Note: the PDK is modified. The flow below ran on IHP SG13G2 with a modified .lib file, in which the cells' delays, pin capacitances and power were randomly rescaled. The results are therefore not those of the original IHP SG13G2. The other PDK files (.lef, .gds, wire RC) are unchanged.

<file path="src/rtl/fp_wb_buffer_if.sv">
// rtl/fp_wb_buffer_if.sv - FP write-back buffer port bundle (producers, register-file write port, hazard query)
interface fp_wb_buffer_if;
    logic        ld_valid;
    logic [0:4]  ld_rd;
    logic [0:63] ld_data;
    logic        ld_is64;

    logic        fp_valid;
    logic        fp_ready;
    logic [0:4]  fp_rd;
    logic [0:63] fp_data;
    logic        fp_is64;

    logic [0:4]  rd;
    logic [0:63] busW;
    logic        is64;
    logic        writeEnable;

    logic [0:4]  qa;
    logic [0:4]  qb;
    logic        hazA;
    logic        hazB;
    logic [0:3]  count;

    modport master (
        output ld_valid, ld_rd, ld_data, ld_is64,
        output fp_valid, fp_rd, fp_data, fp_is64,
        output qa, qb,
        input  fp_ready, rd, busW, is64, writeEnable, hazA, hazB, count
    );

    modport slave (
        input  ld_valid, ld_rd, ld_data, ld_is64,
        input  fp_valid, fp_rd, fp_data, fp_is64,
        input  qa, qb,
        output fp_ready, rd, busW, is64, writeEnable, hazA, hazB, count
    );
endinterface

</file>
<file path="src/rtl/fp_wb_buffer.sv">
// rtl/fp_wb_buffer.sv - FP register-file write-back buffer merging load path and FP-unit FIFO; optional FPWB_BYPASS_EN
module fp_wb_buffer #(
    parameter int DEPTH = 4
) (
    input  logic            clk,
    input  logic            reset,
    fp_wb_buffer_if.slave   bus
);
    localparam int         PW   = $clog2(DEPTH);
    localparam logic [0:3] FULL = 4'(DEPTH);

    logic [0:4]       q_rd   [DEPTH];
    logic [0:63]      q_data [DEPTH];
    logic [DEPTH-1:0] q_is64;
    logic [DEPTH-1:0] q_valid;
    logic [PW-1:0]    head;
    logic [PW-1:0]    tail;
    logic [0:3]       cnt;

    logic ld_go;
    logic byp_go;
    logic push;
    logic pop;
    logic full;

    function automatic logic reg_match(input logic [0:4] r, input logic [0:4] erd, input logic e64);
        return e64 ? (r[0:3] == erd[0:3]) : (r == erd);
    endfunction

    // Control: load path wins the write port, then FIFO head, then (optionally) a bypassed FP result.
    always_comb begin
        full   = (cnt == FULL);
        ld_go  = bus.ld_valid & ~reset;
`ifdef FPWB_BYPASS_EN
        byp_go = ~reset & ~bus.ld_valid & (cnt == 4'd0) & bus.fp_valid;
`else
        byp_go = 1'b0;
`endif
        pop    = ~reset & ~bus.ld_valid & (cnt != 4'd0);
        push   = ~reset & bus.fp_valid & ~full & ~byp_go;
    end

    // Write-port mux, handshake and occupancy outputs.
    always_comb begin
        bus.writeEnable = 1'b0;
        bus.rd          = '0;
        bus.busW        = '0;
        bus.is64        = 1'b0;
        bus.fp_ready    = reset | ~full;
        bus.count       = reset ? 4'd0 : cnt;
        if (ld_go) begin
            bus.writeEnable = 1'b1;
            bus.rd          = bus.ld_rd;
            bus.busW        = bus.ld_data;
            bus.is64        = bus.ld_is64;
        end else if (pop) begin
            bus.writeEnable = 1'b1;
            bus.rd          = q_rd[head];
            bus.busW        = q_data[head];
            bus.is64        = q_is64[head];
        end else if (byp_go) begin
            bus.writeEnable = 1'b1;
            bus.rd          = bus.fp_rd;
            bus.busW        = bus.fp_data;
            bus.is64        = bus.fp_is64;
        end
    end

    // Hazard report: every held entry (head included) plus whatever is on the write port from outside the FIFO.
    always_comb begin
        bus.hazA = 1'b0;
        bus.hazB = 1'b0;
        if (!reset) begin
            for (int i = 0; i < DEPTH; i++) begin
                if (q_valid[i]) begin
                    bus.hazA = bus.hazA | reg_match(bus.qa, q_rd[i], q_is64[i]);
                    bus.hazB = bus.hazB | reg_match(bus.qb, q_rd[i], q_is64[i]);
                end
            end
            if (ld_go) begin
                bus.hazA = bus.hazA | reg_match(bus.qa, bus.ld_rd, bus.ld_is64);
                bus.hazB = bus.hazB | reg_match(bus.qb, bus.ld_rd, bus.ld_is64);
            end
            if (byp_go) begin
                bus.hazA = bus.hazA | reg_match(bus.qa, bus.fp_rd, bus.fp_is64);
                bus.hazB = bus.hazB | reg_match(bus.qb, bus.fp_rd, bus.fp_is64);
            end
        end
    end

    // FIFO state: enqueue at tail, dequeue at head, both may happen in one cycle.
    always_ff @(posedge clk) begin
        if (reset) begin
            head    <= '0;
            tail    <= '0;
            cnt     <= 4'd0;
            q_valid <= '0;
        end else begin
            if (push) begin
                q_rd[tail]    <= bus.fp_rd;
                q_data[tail]  <= bus.fp_data;
                q_is64[tail]  <= bus.fp_is64;
                q_valid[tail] <= 1'b1;
                tail          <= tail + PW'(1);
            end
            if (pop) begin
                q_valid[head] <= 1'b0;
                head          <= head + PW'(1);
            end
            case ({push, pop})
                2'b10:   cnt <= cnt + 4'd1;
                2'b01:   cnt <= cnt - 4'd1;
                default: cnt <= cnt;
            endcase
        end
    end
endmodule

</file>
<file path="src/flat_wrapper.sv">
// flat-port wrapper written by rule: the top's interface ports become plain ports
module fp_wb_buffer_flat 
#(
    parameter int DEPTH = 4
)
  (clk, reset, bus_ld_valid, bus_ld_rd, bus_ld_data, bus_ld_is64, bus_fp_valid, bus_fp_rd, bus_fp_data, bus_fp_is64, bus_qa, bus_qb, bus_fp_ready, bus_rd, bus_busW, bus_is64, bus_writeEnable, bus_hazA, bus_hazB, bus_count);
  fp_wb_buffer_if bus_i ();
  input  logic clk;
  input  logic reset;
  input wire logic [$bits(bus_i.ld_valid)-1:0] bus_ld_valid;
  input wire logic [$bits(bus_i.ld_rd)-1:0] bus_ld_rd;
  input wire logic [$bits(bus_i.ld_data)-1:0] bus_ld_data;
  input wire logic [$bits(bus_i.ld_is64)-1:0] bus_ld_is64;
  input wire logic [$bits(bus_i.fp_valid)-1:0] bus_fp_valid;
  input wire logic [$bits(bus_i.fp_rd)-1:0] bus_fp_rd;
  input wire logic [$bits(bus_i.fp_data)-1:0] bus_fp_data;
  input wire logic [$bits(bus_i.fp_is64)-1:0] bus_fp_is64;
  input wire logic [$bits(bus_i.qa)-1:0] bus_qa;
  input wire logic [$bits(bus_i.qb)-1:0] bus_qb;
  output wire logic [$bits(bus_i.fp_ready)-1:0] bus_fp_ready;
  output wire logic [$bits(bus_i.rd)-1:0] bus_rd;
  output wire logic [$bits(bus_i.busW)-1:0] bus_busW;
  output wire logic [$bits(bus_i.is64)-1:0] bus_is64;
  output wire logic [$bits(bus_i.writeEnable)-1:0] bus_writeEnable;
  output wire logic [$bits(bus_i.hazA)-1:0] bus_hazA;
  output wire logic [$bits(bus_i.hazB)-1:0] bus_hazB;
  output wire logic [$bits(bus_i.count)-1:0] bus_count;
  assign bus_i.ld_valid = bus_ld_valid;
  assign bus_i.ld_rd = bus_ld_rd;
  assign bus_i.ld_data = bus_ld_data;
  assign bus_i.ld_is64 = bus_ld_is64;
  assign bus_i.fp_valid = bus_fp_valid;
  assign bus_i.fp_rd = bus_fp_rd;
  assign bus_i.fp_data = bus_fp_data;
  assign bus_i.fp_is64 = bus_fp_is64;
  assign bus_i.qa = bus_qa;
  assign bus_i.qb = bus_qb;
  assign bus_fp_ready = bus_i.fp_ready;
  assign bus_rd = bus_i.rd;
  assign bus_busW = bus_i.busW;
  assign bus_is64 = bus_i.is64;
  assign bus_writeEnable = bus_i.writeEnable;
  assign bus_hazA = bus_i.hazA;
  assign bus_hazB = bus_i.hazB;
  assign bus_count = bus_i.count;
  fp_wb_buffer #(.DEPTH(DEPTH)) u_core (.clk(clk), .reset(reset), .bus(bus_i));
endmodule
</file>
<file path="config.mk">
export PLATFORM = ihp-sg13g2
export DESIGN_NAME = fp_wb_buffer_flat
export DESIGN_NICKNAME = d
export VERILOG_FILES = /design/src/rtl/fp_wb_buffer_if.sv /design/src/rtl/fp_wb_buffer.sv /design/src/flat_wrapper.sv
export SDC_FILE = /design/constraint.sdc
export NUM_CORES = 1
export LEC_CHECK = 0
export BUFFER_PORTS_ARGS = -buffer_cell sg13g2_buf_2
export CORE_MARGIN = 18
export CORE_UTILIZATION = 37
export CTS_BUF_LIST = sg13g2_buf_8 sg13g2_buf_16
export DETAILED_ROUTE_END_ITERATION = 16
export LIB_FILES = /design/modified/sg13g2_stdcell_typ_1p20V_25C.lib
export PLACE_DENSITY_LB_ADDON = 0.3
export SLEW_MARGIN = 20
export SYNTH_ARGS = -nofsm -noshare
export SYNTH_HDL_FRONTEND = slang
export SYNTH_SLANG_ARGS = --single-unit
</file>
<file path="constraint.sdc">
create_clock -name clk -period 3.7 [get_ports clk]
set_input_delay 0.37 -clock clk [delete_from_list [all_inputs] [get_ports clk]]
set_output_delay 0.37 -clock clk [all_outputs]
set_load 0.005 [all_outputs]
</file>
<file path="ihp-sg13g2_excerpts/config.mk">
# Excerpt of ihp-sg13g2/config.mk
# A value set with ?= is a default, which the design's own settings replace.
export DONT_USE_CELLS += \
sg13g2_lgcp_1 \
sg13g2_sighold \
sg13g2_slgcp_1 \
sg13g2_dfrbp_2
export CORE_MARGIN ?= 17.5
export PLACE_DENSITY ?= 0.65
export MIN_ROUTING_LAYER    ?= Metal2
export MAX_ROUTING_LAYER    ?= Metal5
</file>
<file path="ihp-sg13g2_excerpts/tech.lef">
# Excerpt of ihp-sg13g2/lef/sg13g2_tech.lef
LAYER Metal2
  TYPE ROUTING ;
  DIRECTION VERTICAL ;
  PITCH 0.48 ;
  WIDTH 0.20 ;
END Metal2
LAYER Metal3
  TYPE ROUTING ;
  DIRECTION HORIZONTAL ;
  PITCH 0.42 ;
  WIDTH 0.20 ;
END Metal3
LAYER Metal4
  TYPE ROUTING ;
  DIRECTION VERTICAL ;
  PITCH 0.48 ;
  WIDTH 0.20 ;
END Metal4
LAYER Metal5
  TYPE ROUTING ;
  DIRECTION HORIZONTAL ;
  PITCH 0.42 ;
  WIDTH 0.20 ;
END Metal5
# Excerpt of ihp-sg13g2/lef/sg13g2_stdcell.lef
SITE CoreSite
  CLASS CORE ;
  SIZE 0.48 BY 3.78 ;
END CoreSite
</file>
<file path="ihp-sg13g2_excerpts/setRC.tcl">
# Excerpt of ihp-sg13g2/setRC.tcl
# Resistance in kohm and capacitance in pF, per um of wire. Final timing uses extracted values instead.
set_layer_rc -layer Metal2 -resistance 2.53519E-03 -capacitance 1.69121E-04
set_layer_rc -layer Metal3 -resistance 1.54329E-03 -capacitance 1.82832E-04
set_layer_rc -layer Metal4 -resistance 6.31424E-04 -capacitance 1.66454E-04
set_layer_rc -layer Metal5 -resistance 6.84051E-04 -capacitance 8.57431E-05
set_wire_rc -signal -resistance 2.07259E-03 -capacitance 1.73072E-04
set_wire_rc -clock -resistance 2.48603E-03 -capacitance 1.44812E-04
</file>
<file path="ihp-sg13g2_excerpts/modified/cells.lib">
/* modified .lib (not the original values) */
/* An excerpt, not the whole library; the values are the modified ones that the flow read. It holds,
   for a selection of cell families, the type with the most total area after synthesis of the first
   run. Some cells of the worst setup path after synthesis of the first run are included. Some of
   that path's arcs have their delay table, with only the index points near the path's slews and
   loads. Where several tables fit an arc's edges, the slowest sets its delay; tables that set no
   delay on this path are left out. The other tables are samples, cut to their first index points.
   Everything else is left out. */
/* /design/modified/sg13g2_stdcell_typ_1p20V_25C.lib (modified) */
library (sg13g2_stdcell_typ_1p20V_25C) {
  delay_model : table_lookup;
  capacitive_load_unit (1,pf);
  leakage_power_unit : "1pW";
  time_unit : "1ns";
  voltage_unit : "1V";
  nom_voltage : 1.2;
  power_lut_template (POWER_7x7ds1) {
    variable_1 : input_transition_time;
    variable_2 : total_output_net_capacitance;
  }
  lu_table_template (TIMING_DELAY_7x7ds1) {
    variable_1 : input_net_transition;
    variable_2 : total_output_net_capacitance;
  }
  power_lut_template (passive_POWER_7x1ds1) {
    variable_1 : input_transition_time;
  }
  cell (sg13g2_a22oi_1) {
    area : 10.8486;
    cell_leakage_power : 138.865;
    pin (Y) {
      direction : "output";
      function : "!((A1*A2)+(B1*B2))";
      max_capacitance : 0.3;
      timing () {
        related_pin : "B2";
        timing_sense : negative_unate;
        timing_type : combinational;
        when : "(A1 * !A2)";
        cell_fall (TIMING_DELAY_7x7ds1) {
          index_1 ("0.0186, 0.0966");
          index_2 ("0.001, 0.0234");
          values ( \
            "0.0304504, 0.113087", \
            "0.0526683, 0.149969" \
          );
        }
      }
    }
    pin (A1) {
      direction : "input";
      capacitance : 0.00297947;
    }
    pin (A2) {
      direction : "input";
      capacitance : 0.00297186;
    }
    pin (B1) {
      direction : "input";
      capacitance : 0.00291636;
    }
    pin (B2) {
      direction : "input";
      capacitance : 0.00289477;
    }
  }
  cell (sg13g2_and2_1) {
    area : 9.072;
    cell_leakage_power : 209.167;
    pin (X) {
      direction : "output";
      function : "(A*B)";
      max_capacitance : 0.3;
      timing () {
        related_pin : "A";
        timing_sense : positive_unate;
        timing_type : combinational;
        cell_rise (TIMING_DELAY_7x7ds1) {
          index_1 ("0.0186, 0.0966");
          index_2 ("0.001, 0.0234");
          values ( \
            "0.079557, 0.162098", \
            "0.118185, 0.201894" \
          );
        }
      }
    }
    pin (A) {
      direction : "input";
      capacitance : 0.00345788;
    }
    pin (B) {
      direction : "input";
      capacitance : 0.00344912;
    }
  }
  cell (sg13g2_buf_4) {
    area : 14.5152;
    pin (X) {
      direction : "output";
      function : "A";
      max_capacitance : 1.2;
      timing () {
        related_pin : "A";
        timing_sense : positive_unate;
        timing_type : combinational;
        cell_rise (TIMING_DELAY_7x7ds1) {
          index_1 ("0.0186, 0.0966, 0.174");
          index_2 ("0.001, 0.0936");
          values ( \
            "0.0744058, 0.153796", \
            "0.11819, 0.198822", \
            "0.149172, 0.232401" \
          );
        }
      }
    }
    pin (A) {
      direction : "input";
      capacitance : 0.0053311;
    }
  }
  cell (sg13g2_buf_8) {
    area : 23.5872;
    cell_leakage_power : 1129.08;
    pin (X) {
      direction : "output";
      function : "A";
      max_capacitance : 2.4;
      internal_power () {
        related_pin : "A";
        rise_power (POWER_7x7ds1) {
          index_1 ("0.0186, 0.0966, 0.174");
          index_2 ("0.001, 0.1872, 0.312");
          values ( \
            "0.0324773, 0.0361917, 0.0363796", \
            "0.0318375, 0.0344077, 0.0352964", \
            "0.0322373, 0.0338698, 0.0340727" \
          );
        }
      }
    }
    pin (A) {
      direction : "input";
      capacitance : 0.0123347;
    }
  }
  cell (sg13g2_dfrbpq_1) {
    area : 48.9888;
    cell_leakage_power : 484.99;
    pin (Q) {
      direction : "output";
      function : "IQ";
      max_capacitance : 0.3;
      timing () {
        related_pin : "CLK";
        timing_sense : non_unate;
        timing_type : rising_edge;
        cell_rise (TIMING_DELAY_7x7ds1) {
          index_1 ("0.0186, 0.0966");
          index_2 ("0.001, 0.0234");
          values ( \
            "0.176633, 0.250358", \
            "0.219088, 0.293463" \
          );
        }
      }
    }
    pin (CLK) {
      direction : "input";
      capacitance : 0.00288047;
      internal_power () {
        rise_power (passive_POWER_7x1ds1) {
          index_1 ("0.0186, 0.0966");
          values ( \
            "0.00651761, 0.00628969" \
          );
        }
      }
    }
    pin (D) {
      direction : "input";
      capacitance : 0.0014764;
    }
    pin (RESET_B) {
      direction : "input";
      capacitance : 0.00529013;
    }
    ff (IQ,IQN) {
      clear : "RESET_B'";
      clocked_on : "CLK";
      next_state : "D";
    }
  }
  cell (sg13g2_inv_1) {
    area : 5.4432;
    cell_leakage_power : 114.036;
    pin (Y) {
      direction : "output";
      function : "!(A)";
      max_capacitance : 0.3;
      timing () {
        related_pin : "A";
        timing_sense : negative_unate;
        timing_type : combinational;
        cell_rise (TIMING_DELAY_7x7ds1) {
          index_1 ("0.0186, 0.0966");
          index_2 ("0.001, 0.0234");
          values ( \
            "0.020976, 0.0865948", \
            "0.0406301, 0.129927" \
          );
        }
      }
    }
    pin (A) {
      direction : "input";
      capacitance : 0.0031542;
    }
  }
  cell (sg13g2_mux2_1) {
    area : 18.144;
    cell_leakage_power : 381.825;
    pin (X) {
      direction : "output";
      function : "(!S*A0)+(S*A1)";
      max_capacitance : 0.3;
      timing () {
        related_pin : "A0";
        timing_sense : positive_unate;
        timing_type : combinational;
        cell_rise (TIMING_DELAY_7x7ds1) {
          index_1 ("0.0186, 0.0966");
          index_2 ("0.001, 0.0234, 0.039");
          values ( \
            "0.0645429, 0.122237, 0.158501", \
            "0.0935559, 0.151521, 0.187865" \
          );
        }
      }
      internal_power () {
        related_pin : "S";
        rise_power (POWER_7x7ds1) {
          index_1 ("0.0186, 0.0966");
          index_2 ("0.001, 0.0234");
          values ( \
            "0.00780602, 0.00813334", \
            "0.00772747, 0.00803819" \
          );
        }
      }
    }
    pin (A0) {
      direction : "input";
      capacitance : 0.00269713;
    }
    pin (A1) {
      direction : "input";
      capacitance : 0.00279807;
    }
    pin (S) {
      direction : "input";
      capacitance : 0.0048988;
    }
  }
  cell (sg13g2_nand2_1) {
    area : 7.2576;
    cell_leakage_power : 89.3702;
    pin (Y) {
      direction : "output";
      function : "!(A*B)";
      max_capacitance : 0.3;
      timing () {
        related_pin : "A";
        timing_sense : negative_unate;
        timing_type : combinational;
        cell_rise (TIMING_DELAY_7x7ds1) {
          index_1 ("0.0186, 0.0966");
          index_2 ("0.001, 0.0234");
          values ( \
            "0.0181744, 0.0694882", \
            "0.0349645, 0.10361" \
          );
        }
      }
    }
    pin (A) {
      direction : "input";
      capacitance : 0.00294365;
    }
    pin (B) {
      direction : "input";
      capacitance : 0.00303768;
    }
  }
  cell (sg13g2_nor2_1) {
    area : 7.2576;
    pin (Y) {
      direction : "output";
      function : "!(A+B)";
      max_capacitance : 0.3;
      timing () {
        related_pin : "A";
        timing_sense : negative_unate;
        timing_type : combinational;
        cell_rise (TIMING_DELAY_7x7ds1) {
          index_1 ("0.0186, 0.0966");
          index_2 ("0.001, 0.0234, 0.039");
          values ( \
            "0.0419479, 0.172917, 0.262696", \
            "0.0656106, 0.20404, 0.294121" \
          );
        }
      }
    }
    pin (A) {
      direction : "input";
      capacitance : 0.00297987;
    }
    pin (B) {
      direction : "input";
      capacitance : 0.00286068;
    }
  }
  cell (sg13g2_nor3_1) {
    area : 9.072;
    cell_leakage_power : 131.216;
    pin (Y) {
      direction : "output";
      function : "!(A+B+C)";
      max_capacitance : 0.3;
    }
    pin (A) {
      direction : "input";
      capacitance : 0.00295076;
    }
    pin (B) {
      direction : "input";
      capacitance : 0.00296181;
    }
    pin (C) {
      direction : "input";
      capacitance : 0.00284078;
    }
  }
  cell (sg13g2_o21ai_1) {
    area : 9.072;
    cell_leakage_power : 148.169;
    pin (Y) {
      direction : "output";
      function : "!((A1+A2)*B1)";
      max_capacitance : 0.3;
      timing () {
        related_pin : "A1";
        timing_sense : negative_unate;
        timing_type : combinational;
        cell_rise (TIMING_DELAY_7x7ds1) {
          index_1 ("0.0186, 0.0966");
          index_2 ("0.001, 0.0234, 0.039");
          values ( \
            "0.0568153, 0.190083, 0.281336", \
            "0.0810461, 0.217627, 0.309121" \
          );
        }
      }
    }
    pin (A1) {
      direction : "input";
      capacitance : 0.00424815;
    }
    pin (A2) {
      direction : "input";
      capacitance : 0.00420916;
    }
    pin (B1) {
      direction : "input";
      capacitance : 0.00404413;
    }
  }
  cell (sg13g2_or2_1) {
    area : 9.072;
    cell_leakage_power : 176.938;
    pin (X) {
      direction : "output";
      function : "(A+B)";
      max_capacitance : 0.3;
      timing () {
        related_pin : "A";
        timing_sense : positive_unate;
        timing_type : combinational;
        cell_fall (TIMING_DELAY_7x7ds1) {
          index_1 ("0.0186, 0.0966, 0.174");
          index_2 ("0.001, 0.0234");
          values ( \
            "0.062128, 0.105442", \
            "0.081799, 0.125664", \
            "0.0955387, 0.140531" \
          );
        }
      }
    }
    pin (A) {
      direction : "input";
      capacitance : 0.00318469;
    }
    pin (B) {
      direction : "input";
      capacitance : 0.00296328;
    }
  }
  cell (sg13g2_tiehi) {
    area : 7.2576;
    cell_leakage_power : 74.3246;
    pin (L_HI) {
      direction : "output";
      function : "1";
    }
  }
  cell (sg13g2_xor2_1) {
    area : 14.5152;
    cell_leakage_power : 197.754;
    pin (X) {
      direction : "output";
      function : "(A^B)";
      max_capacitance : 0.3;
      timing () {
        related_pin : "A";
        timing_sense : non_unate;
        timing_type : combinational;
        cell_rise (TIMING_DELAY_7x7ds1) {
          index_1 ("0.0186, 0.0966, 0.174");
          index_2 ("0.001, 0.0234, 0.039");
          values ( \
            "0.0416956, 0.135374, 0.199533", \
            "0.0620111, 0.158875, 0.223243", \
            "0.0744435, 0.178657, 0.243565" \
          );
        }
      }
    }
    pin (A) {
      direction : "input";
      capacitance : 0.00563036;
    }
    pin (B) {
      direction : "input";
      capacitance : 0.0050329;
    }
  }
}
</file>
# results with the modified .lib
# == Cells and area after synthesis of the first run, for the excerpt's cell types ==
# synth_cell_usage
cell_type,n,area_um2
dfrbpq_1,294,14402.7
mux2_1,278,5044.0
buf_8,34,802.0
a22oi_1,73,791.9
inv_1,83,451.8
xor2_1,30,435.5
or2_1,13,117.9
nand2_1,15,108.9
nor3_1,12,108.9
buf_4,7,101.6
nor2_1,12,87.1
o21ai_1,6,54.4
and2_1,3,27.2
tiehi,1,7.3
types not in the excerpt (16),158,3663.3
all cells,1019,26204.4

# == Slew, load and delay along the worst setup path after synthesis of the first run ==
# Ideal clock, no wire load.
# synth_path_start
path_kind,input port to output port
input_arrival_ns,0.3700
# synth_path_arcs
cell_type,arc,edges,input_slew_ns,output_load_pF,cell_delay_ns,t_out_ns
or2_1,A->X,fall->fall,0.0000,0.0032,0.0617,0.4317
buf_1,A->X,fall->fall,0.0190,0.0149,0.0914,0.5231
nor2_1,A->Y,fall->rise,0.0576,0.0038,0.0708,0.5940
buf_2,A->X,rise->rise,0.0572,0.0240,0.1157,0.7096
buf_8,A->X,rise->rise,0.0638,0.0428,0.0990,0.8086
buf_4,A->X,rise->rise,0.0382,0.0296,0.1100,0.9186
a22oi_1,B2->Y,rise->fall,0.0492,0.0031,0.0474,0.9661
inv_1,A->Y,fall->rise,0.0511,0.0050,0.0426,1.0087
# synth_path_end
t_arrival_ns,1.0087
required_ns,3.3300
setup_slack_ns,2.3213

# results with the modified .lib
==> flow_summary.json, run 1 <==
{
  "synth_most_common_cell": "dfrbpq_1",
  "hpwl_um": 39300,
  "crit_path_frequent_cell": "buf_1",
  "area_growth_pct": 22.3,
  "cp_num_buf_inv": 7,
  "drt_iter0_drc": 306,
  "drv_slew": 0,
  "die_w_um": 302,
  "layout-drive-gt1-share_pct": 18.0,
  "initial_core_util_pct": 37.3,
  "clk_path_buf_depth": 3,
  "post-cts-setup-buffers": 0,
  "ir_drop_v": 0.00292,
  "drt_first_pass_iters": 4,
  "place_congestion": 0.534,
  "slowest_delay_ns": 0.32,
  "path_cells": "nor4_2 -> nor2_1 -> buf_1 -> buf_1 -> buf_1 -> buf_1 -> buf_1 -> a22oi_1 -> inv_1 -> buf_2",
  "wl_metal4_um": 343,
  "hold_class": "input port to register",
  "synth_top_area_share_pct": 55.0,
  "clock.fmax_mhz": 373,
  "tightest_slew_ns": 0.733,
  "rows": 70,
  "cts.sinks": 294,
  "postRouteAntennaNets": 0,
  "synth_warnings": 1,
  "critPathLaunchType": "register",
  "die_h_um": 302,
  "fin_crit_ns": 2.68,
  "critPathRequiredTime_ns": 3.33,
  "crit_path_max_fanout": 8,
  "crit_family": "buffers and inverters",
  "ys_ff_latch": 294,
  "setup_viol": 0,
  "grt_use_total_pct": 7.11,
  "arrival_ns": 2.31,
  "overflow": 0,
  "cts_root_buf": "buf_8",
  "vias_per_cell": 5.67,
  "finalCritPeriodShare_pct": 72.5,
  "fanout_violations": 0,
  "finalHoldViolCount": 0,
  "yosys-top-cells-area": "dfrbpq_1 55%, mux2_1 19%, mux4_1 10%",
  "path_clk_slew_ns": 0.03,
  "avgRoutedWirePerCell_um": 30.9,
  "grt_pass1_wl_um": 75800,
  "wl_um": 50200,
  "wl_metal3_um": 23800,
  "rsz0062_at_grt": "false",
  "cts_hold_buf": 0,
  "fin_nets": 1775,
  "synthDistinctLibCells": 30,
  "syn_avg_cell_area_um2": 25.7,
  "drc": 0,
  "tapCellCount": 0,
  "crit_slowest_cell": "dfrbpq_1",
  "ys_seq_area_share_pct": 55.0,
  "clk_latency_ns": 0.38,
  "power.density_nw_per_um2": 232,
  "syn_area_um2": 26200,
  "antenna_found_initial": 0,
  "p_leak_nw": 3350,
  "wl_metal2_um": 26000,
  "outcome": "finished clean",
  "die_area_um2": 91300,
  "drv_cap": 0,
  "core-area_um2": 70200,
  "finalSetupTns_ns": 0,
  "utilization_pct": 45.7,
  "h-tree-depth": 3,
  "portBuffers": 231,
  "finClkSkew_ns": 0.0111,
  "synth_commonest_cells": "294 x dfrbpq_1, 278 x mux2_1, 83 x inv_1",
  "yosys.area.top_type": "dfrbpq_1",
  "n_antenna_cell": 0,
  "cts_tree": "done",
  "synth-main-ff-cell": "dfrbpq_1",
  "endpoint_kind": "primary output",
  "grt_pass1_vias": 10500,
  "cts_resized": 0,
  "relSlewSlack_pct": 70.8,
  "synthCells": 1019,
  "io_pins": 232,
  "grt_max_degree": 9,
  "num_vias": 9198,
  "cts_buffers": 46,
  "crit_type": "register to primary output"
}
[worst register-to-register path: stages (launching register included)]
cell      delay (ns)
dfrbpq_1        0.32
nor3_2          0.11
a21o_1          0.17
nor4_2          0.58
buf_4           0.34
buf_1           0.14
buf_2           0.19
mux2_1          0.16
[kinds of logic after synthesis]
| family | share of synthesized area, % |
|---|---|
| multiplexers | 29.4 |
| flip-flops | 55.0 |
| buffers and inverters | 6.05 |
| AO/OA/AOI/OAI | 3.95 |
| AND/OR/NAND/NOR | 2.92 |
| XOR/XNOR | 2.66 |
| other | 0.0277 |
[layout make-up]
type | count | area (um^2)
clock buffers | 49 | 2030
clock inverters | 1 | 7.26
fillers | 3951 | 38200
inverters | 83 | 452
multi-input cells | 572 | 10200
flip-flops and latches | 294 | 14400
tie cells | 294 | 2130
repair buffers | 330 | 2830
[stage by stage]
stage | hold WS, ns | power (mW) | instances | setup WS, ns | cell area, um^2
floorplan | 0.291 | 4.44 | 1312 | 2.32 | 28300
global placement | 0.306 | 4.84 | 1573 | 1.26 | 30000
detailed placement | 0.311 | 4.87 | 1573 | 1.22 | 30000
CTS | 0.150 | 7.51 | 1623 | 0.946 | 32100
global route | 0.137 | 7.82 | 1623 | 0.726 | 32100
finish | 0.194 | 7.45 | 1623 | 1.02 | 32100
[state kept, by name (all words and copies together) (netlist names), named ones only]
register and count:
u_core.head 2, u_core.tail 2, u_core.q_is64 4, u_core.q_data 256, u_core.q_rd 20, u_core.cnt 4
u_core.q_valid 4
[per-layer routing]
| layer | GRT usage, % | vias up | part of all wire, % |
|---|---|---|---|
| Metal1 | - | 4951 | - |
| Metal2 | 16.5 | 4189 | 52 |
| Metal5 | 0 | - | 0 |
| Metal3 | 12.3 | 58 | 47 |
| Metal4 | 0 | 0 | 0.68 |
[final timing paths]
| check | slack, ns | depth (start not counted) | start | end |
|---|---|---|---|---|
| max | 1.02 | 10 | u_core.cnt[3] | bus_busW[18] |
| min | 0.19 | 3 | bus_fp_is64 | u_core.q_is64[2] |
| max reg2reg | 1.56 | 7 | u_core.cnt[3] | u_core.q_data[3][44] |
| min reg2reg | 0.32 | 2 | u_core.q_valid[0] | u_core.q_valid[0] |
[layout by cell type (no fill, tap or decap), types with 2 or more instances in the layout]
master    instances
xor2_1           30
o21ai_1           6
nand2_1          15
nand3_1           5
a21oi_1           5
or2_1            13
buf_16           40
a221oi_1          8
buf_8             9
and2_1            3
mux2_1          278
nor4_2            3
dfrbpq_1        294
nand2b_1          2
nand4_1          10
inv_1            83
buf_1            93
nor2_1           12
xnor2_1          18
nor3_1           12
nor2b_1           4
tiehi           294
buf_2           236
mux4_1           70
a22oi_1          73
[power breakdown]
group	internal [mW]	switching [mW]	total, mW
logic	0.732	0.480	1.21
registers	3.28	0.355	3.63
clock network	1.53	1.07	2.61
total	5.54	1.91	7.45
Power figures use the tool's default switching activity.
==> run 2: changes to the inputs <==
==> constraint.sdc (replaced) <==
create_clock -name clk -period 2.2 [get_ports clk]
set_input_delay 0.22 -clock clk [delete_from_list [all_inputs] [get_ports clk]]
set_output_delay 0.22 -clock clk [all_outputs]
set_load 0.005 [all_outputs]
# results with the modified .lib
==> run 2 against run 1 <==
  * Clock-buffer cell count did not move
  * Register-to-register slack got worse by 1.1 ns
  * Utilization rose by 0.40 points
  * Largest power group unchanged
==> flow_summary.json, run 2 (synthesized netlist as in run 1, its figures left out) <==
{
  "outcome": "finished clean",
  "p_int_mw": 9.34,
  "wl_um": 50000,
  "clk_latency_ns": 0.38,
  "die_w_um": 302,
  "clock.fmax_mhz": 489,
  "path_clk_slew_ns": 0.03,
  "power.share.sequential_pct": 48.5,
  "antenna_found_initial": 0,
  "largest_reg_flops": 256,
  "hpwl_um": 39100,
  "fin_crit_ns": 2.05,
  "post-route-cell-area_um2": 32300,
  "fanout_violations": 0,
  "final_common_cell": "tiehi",
  "cts_tree": "done",
  "power.density_nw_per_um2": 388,
  "die_h_um": 302,
  "regMostFlops": "u_core.q_data",
  "cts_root_buf": "buf_8",
  "avgRoutedWirePerCell_um": 30.5,
  "h-tree-depth": 3,
  "critPathRequiredTime_ns": 1.98,
  "p_comb_share_pct": 16.5,
  "tapCellCount": 0,
  "power.share.clock_pct": 34.9,
  "drv_slew": 0,
  "io_pins": 232,
  "p_leak_nw": 3330,
  "crit_path_max_fanout": 8,
  "drt_first_pass_iters": 4,
  "postRouteAntennaNets": 0,
  "portBuffers": 231,
  "tightest_slew_ns": 0.473,
  "utilization_pct": 46.1,
  "fin_nets": 1792,
  "rows": 70,
  "top_regs": "u_core.q_data: 256 flops, u_core.q_rd: 20 flops",
  "drc": 0,
  "grt_max_degree": 9,
  "n_antenna_cell": 0,
  "crit_slowest_cell": "dfrbpq_1",
  "critPathLaunchType": "register",
  "slowest_delay_ns": 0.27,
  "core-area_um2": 70200,
  "die_area_um2": 91300,
  "drt_iter0_drc": 376,
  "cts.sinks": 294,
  "drv_cap": 0,
  "overflow": 0,
  "finalCritPeriodShare_pct": 93.0,
  "grt_pass1_vias": 10500,
  "p_total_mw": 12.6,
  "crit_path_frequent_cell": "buf_2",
  "place_congestion": 0.533,
  "finClkSkew_ns": 0.0121,
  "switching_share_pct": 25.6,
  "endpoint_kind": "primary output",
  "grt_pass1_wl_um": 75700,
  "vias_per_cell": 5.61,
  "num_vias": 9197,
  "path_cells": "nor4_2 -> nor2_2 -> buf_8 -> buf_2 -> buf_8 -> buf_1 -> buf_2 -> a22oi_1 -> inv_1 -> buf_2",
  "setup_viol": 0,
  "hold_class": "input port to register",
  "relSlewSlack_pct": 81.1,
  "layout_common_cells": "294 x tiehi, 292 x dfrbpq_1, 278 x mux2_1, 243 x buf_2, 92 x buf_1",
  "initial_core_util_pct": 37.3,
  "placed_cell_area_um2": 30200,
  "crit_type": "register to primary output",
  "cts_buffers": 46,
  "finalHoldViolCount": 0,
  "arrival_ns": 1.83,
  "ir_drop_v": 0.00381,
  "area_growth_pct": 23.4,
  "layout-drive-gt1-share_pct": 18.9,
  "grt_use_total_pct": 7.07,
  "clk_path_buf_depth": 3,
  "p_switching_mw": 3.21
}
-- run 2: changes by cell type in the layout (fill, tap and decap cells not counted) --
| cell | delta |
|---|---|
| dfrbpq_2 | +2 |
| buf_1 | -1 |
| dlygate4sd3_1 | +3 |
| buf_4 | +2 |
| dfrbpq_1 | -2 |
| nor2_1 | -1 |
| buf_8 | +6 |
| buf_2 | +7 |
| nor2_2 | +1 |
-- run 2: final timing paths --
check                            start                   end  slack, ns  cells after the start
setup reg to reg         u_core.cnt[2]  u_core.q_data[3][57]       0.50                      6
setup / recovery         u_core.cnt[2]          bus_busW[61]       0.15                     10
hold reg to reg   u_core.q_data[3][17]  u_core.q_data[3][17]       0.32                      1
hold / removal             bus_fp_is64      u_core.q_is64[2]       0.04                      3
-- run 2: timing repair --
action	in CTS	in global routing
setup buffers	0	1
pin swaps	0	1
gates cloned	0	0
gates resized for setup	1	5
endpoints found under the setup margin	16	17
hold buffers	2	1
endpoints found under the hold margin	2	2
-- run 2: power by group through the flow --
stage | sequential (mW) | combinational (mW) | clock [mW]
after global placement | 6.11 | 2.04 | 0
after floorplan | 5.91 | 1.56 | 0
after detailed placement | 6.15 | 2.05 | 0
final | 6.09 | 2.07 | 4.39
after CTS | 6.11 | 2.09 | 4.45
after global routing | 6.23 | 2.29 | 4.64
-- run 2: metrics by stage --
step / worst slack (ns) / hold WS (ns) / setup TNS, ns / cells
3_5_place_dp: 0.310 / 0.317 / 0 / 1586
4_1_cts: 0.0199 / 0.000285 / 0 / 1638
2_1_floorplan: 0.993 / 0.291 / 0 / 1312
6_report: 0.154 / 0.0352 / 0 / 1640
3_3_place_gp: 0.339 / 0.307 / 0 / 1586
5_1_grt: -0.00675 / 0.000105 / -0.00675 / 1640
-- run 2: worst max-delay path, delay by kind of cell, from the launching register on --
family | cells | cell delay [ns]
buf+inv | 7 | 0.79
flops | 1 | 0.27
simple gates | 2 | 0.31
compound gates | 1 | 0.08
-- run 2: routing by layer --
metal	track usage, %	vias to the layer above	part of all wire (%)	wire length [um]
Metal1	-	4978	-	-
Metal2	16.3	4165	52	25900
Metal3	12.3	54	48	23700
Metal4	0	0	0.74	368
Metal5	0	-	0	0
-- run 2: layout make-up --
| cell class | instances | area (um^2) |
|---|---|---|
| inverters | 83 | 452 |
| clock inverters | 1 | 7.26 |
| fillers | 3966 | 37900 |
| multi-input cells | 572 | 10200 |
| repair buffers | 347 | 3110 |
| tie cells | 294 | 2130 |
| clock buffers | 49 | 2030 |
| flip-flops and latches | 294 | 14400 |
==> run 3: changes to the inputs <==
--- a/config.mk
+++ b/config.mk
@@ -6,7 +6,6 @@
 export NUM_CORES = 1
 export LEC_CHECK = 0
 export BUFFER_PORTS_ARGS = -buffer_cell sg13g2_buf_2
-export CORE_MARGIN = 18
 export CORE_UTILIZATION = 37
 export CTS_BUF_LIST = sg13g2_buf_8 sg13g2_buf_16
 export DETAILED_ROUTE_END_ITERATION = 16
# results with the modified .lib
==> run 3 against run 2 <==
  * Flip-flop and latch count unchanged
  * Critical path depth shrank 4
  * Global-route usage up 0.055 points
  * Utilization rose by 0.44 points
  * Hold slack better by 0.012 ns
  * Sequential share of layout area fell by 0.41 points
  * Total power is 0.32% higher
  * Via count decreased by 0.92%
  * Wire length shrank 0.17%
  * Die area is 0.66% lower
  * First-iteration DRC count is 22% lower
  * Clock power is essentially flat
  * Critical endpoint is now bus_busW[3]
==> flow_summary.json, run 3 (synthesized netlist as in run 1, its figures left out) <==
{
  "outcome": "finished clean",
  "ir_drop_v": 0.00599,
  "area_growth_pct": 24.6,
  "tapCellCount": 0,
  "hold_class": "input port to register",
  "p_comb_share_pct": 16.7,
  "crit_type": "register to primary output",
  "num_vias": 9112,
  "wl_um": 49900,
  "post-place-ws_ns": 0.0907,
  "critPathLaunchType": "register",
  "fanout_violations": 0,
  "worst_slack_ns": 0.230,
  "path_clk_slew_ns": 0.03,
  "io_pins": 232,
  "finClkSkew_ns": 0.0153,
  "regMostFlops": "u_core.q_data",
  "grt_use_total_pct": 7.12,
  "grt_max_degree": 9,
  "die_w_um": 301,
  "cts_tree": "done",
  "crit_path_max_fanout": 8,
  "postRouteAntennaNets": 0,
  "clk_path_buf_depth": 3,
  "n_antenna_cell": 0,
  "fin_hold_ws_ns": 0.0476,
  "utilization_pct": 46.5,
  "p_int_mw": 9.36,
  "drc": 0,
  "cts.sinks": 294,
  "drt_first_pass_iters": 4,
  "power.share.clock_pct": 34.8,
  "relSlewSlack_pct": 81.4,
  "hpwl_um": 39200,
  "antenna_found_initial": 0,
  "post-route-cell-area_um2": 32700,
  "power.share.sequential_pct": 48.5,
  "die_area_um2": 90700,
  "portBuffers": 231,
  "fin_crit_ns": 1.97,
  "h-tree-depth": 3,
  "r2r_slack_ns": 0.46,
  "place_congestion": 0.548,
  "placed_cell_area_um2": 30400,
  "overflow": 0,
  "tightest_slew_ns": 0.467,
  "switching_share_pct": 25.6,
  "setup_viol": 0,
  "finalHoldViolCount": 0,
  "core-area_um2": 70200,
  "rows": 70,
  "initial_core_util_pct": 37.3,
  "cts_root_buf": "buf_8",
  "die_h_um": 301,
  "largest_reg_flops": 256,
  "endpoint_kind": "primary output",
  "clock.fmax_mhz": 507,
  "p_leak_nw": 3310,
  "vias_per_cell": 5.53,
  "arrival_ns": 1.75,
  "cts_buffers": 46,
  "layout-drive-gt1-share_pct": 20.6,
  "drt_iter0_drc": 293,
  "grt_pass1_wl_um": 75600,
  "top_regs": "u_core.q_data: 256 flops, u_core.q_rd: 20 flops",
  "avgRoutedWirePerCell_um": 30.2,
  "drv_cap": 0,
  "grt_pass1_vias": 10400,
  "critPathRequiredTime_ns": 1.98,
  "power.density_nw_per_um2": 386,
  "layout_common_cells": "294 x tiehi, 290 x dfrbpq_1, 278 x mux2_1, 254 x buf_2, 83 x inv_1",
  "p_total_mw": 12.6,
  "drv_slew": 0,
  "final_common_cell": "tiehi",
  "fin_nets": 1801,
  "clk_latency_ns": 0.38,
  "finalCritPeriodShare_pct": 89.6,
  "p_switching_mw": 3.23
}
-- run 3: cell count changes in the layout (fill, tap and decap cells not counted) --
cell,before,now
buf_1,92,72
dlygate4sd3_1,3,4
buf_2,243,254
dfrbpq_1,292,290
dfrbpq_2,2,4
buf_4,3,10
buf_8,15,25
-- run 3: per-stage QoR --
step / std cells / setup TNS (ns)
finish: 1649 / 0
global route: 1649 / -0.00313
CTS: 1639 / 0
detailed placement: 1586 / 0
global placement: 1586 / 0
floorplan: 1312 / 0
-- run 3: what timing repair did --
item / 4_1_cts / 5_1_grt
gates resized for setup: 13 / 3
pin swaps: 3 / 3
hold endpoints to repair: 2 / 2
setup buffers: 1 / 8
gates cloned: 0 / 0
endpoints found under the setup margin: 21 / 13
hold buffers: 2 / 2
-- run 3: worst paths after layout --
check,start,to,cells after the start
worst max-delay path,register,bus_busW[3],6
worst max register to register,u_core.cnt[0],u_core.q_data[3][59],7
worst min-delay path,bus_fp_data[7],u_core.q_data[1][7],2
worst min register to register,u_core.q_valid[0],u_core.q_valid[0],2
-- run 3: final cells by class --
class | count | area (um^2)
Fill cell | 3979 | 37600
Sequential cell | 294 | 14400
Multi-Input combinational cell | 572 | 10200
Timing Repair Buffer | 356 | 3410
Tie cell | 294 | 2130
Clock buffer | 49 | 2030
Inverter | 83 | 452
Clock inverter | 1 | 7.26
-- run 3: metal layers --
layer   wire length [um]  global-route usage [%]
Metal2             25900                    16.1
Metal3             23800                    12.6
Metal4               175                       0
Metal5                 3                       0
-- run 3: worst max-delay path, stage by stage (launching register included) --
cell      delay [ns]
dfrbpq_1        0.38
buf_2           0.27
buf_2           0.27
mux4_1          0.26
a22oi_1         0.08
inv_1           0.04
buf_2           0.08
-- run 3: power by group through the flow --
| stage | combinational, mW | clock (mW) | sequential (mW) |
|---|---|---|---|
| floorplan | 1.56 | 0 | 5.91 |
| global placement | 2.05 | 0 | 6.12 |
| detailed placement | 2.08 | 0 | 6.16 |
| CTS | 2.12 | 4.44 | 6.12 |
| global route | 2.33 | 4.64 | 6.25 |
| finish | 2.10 | 4.39 | 6.10 |
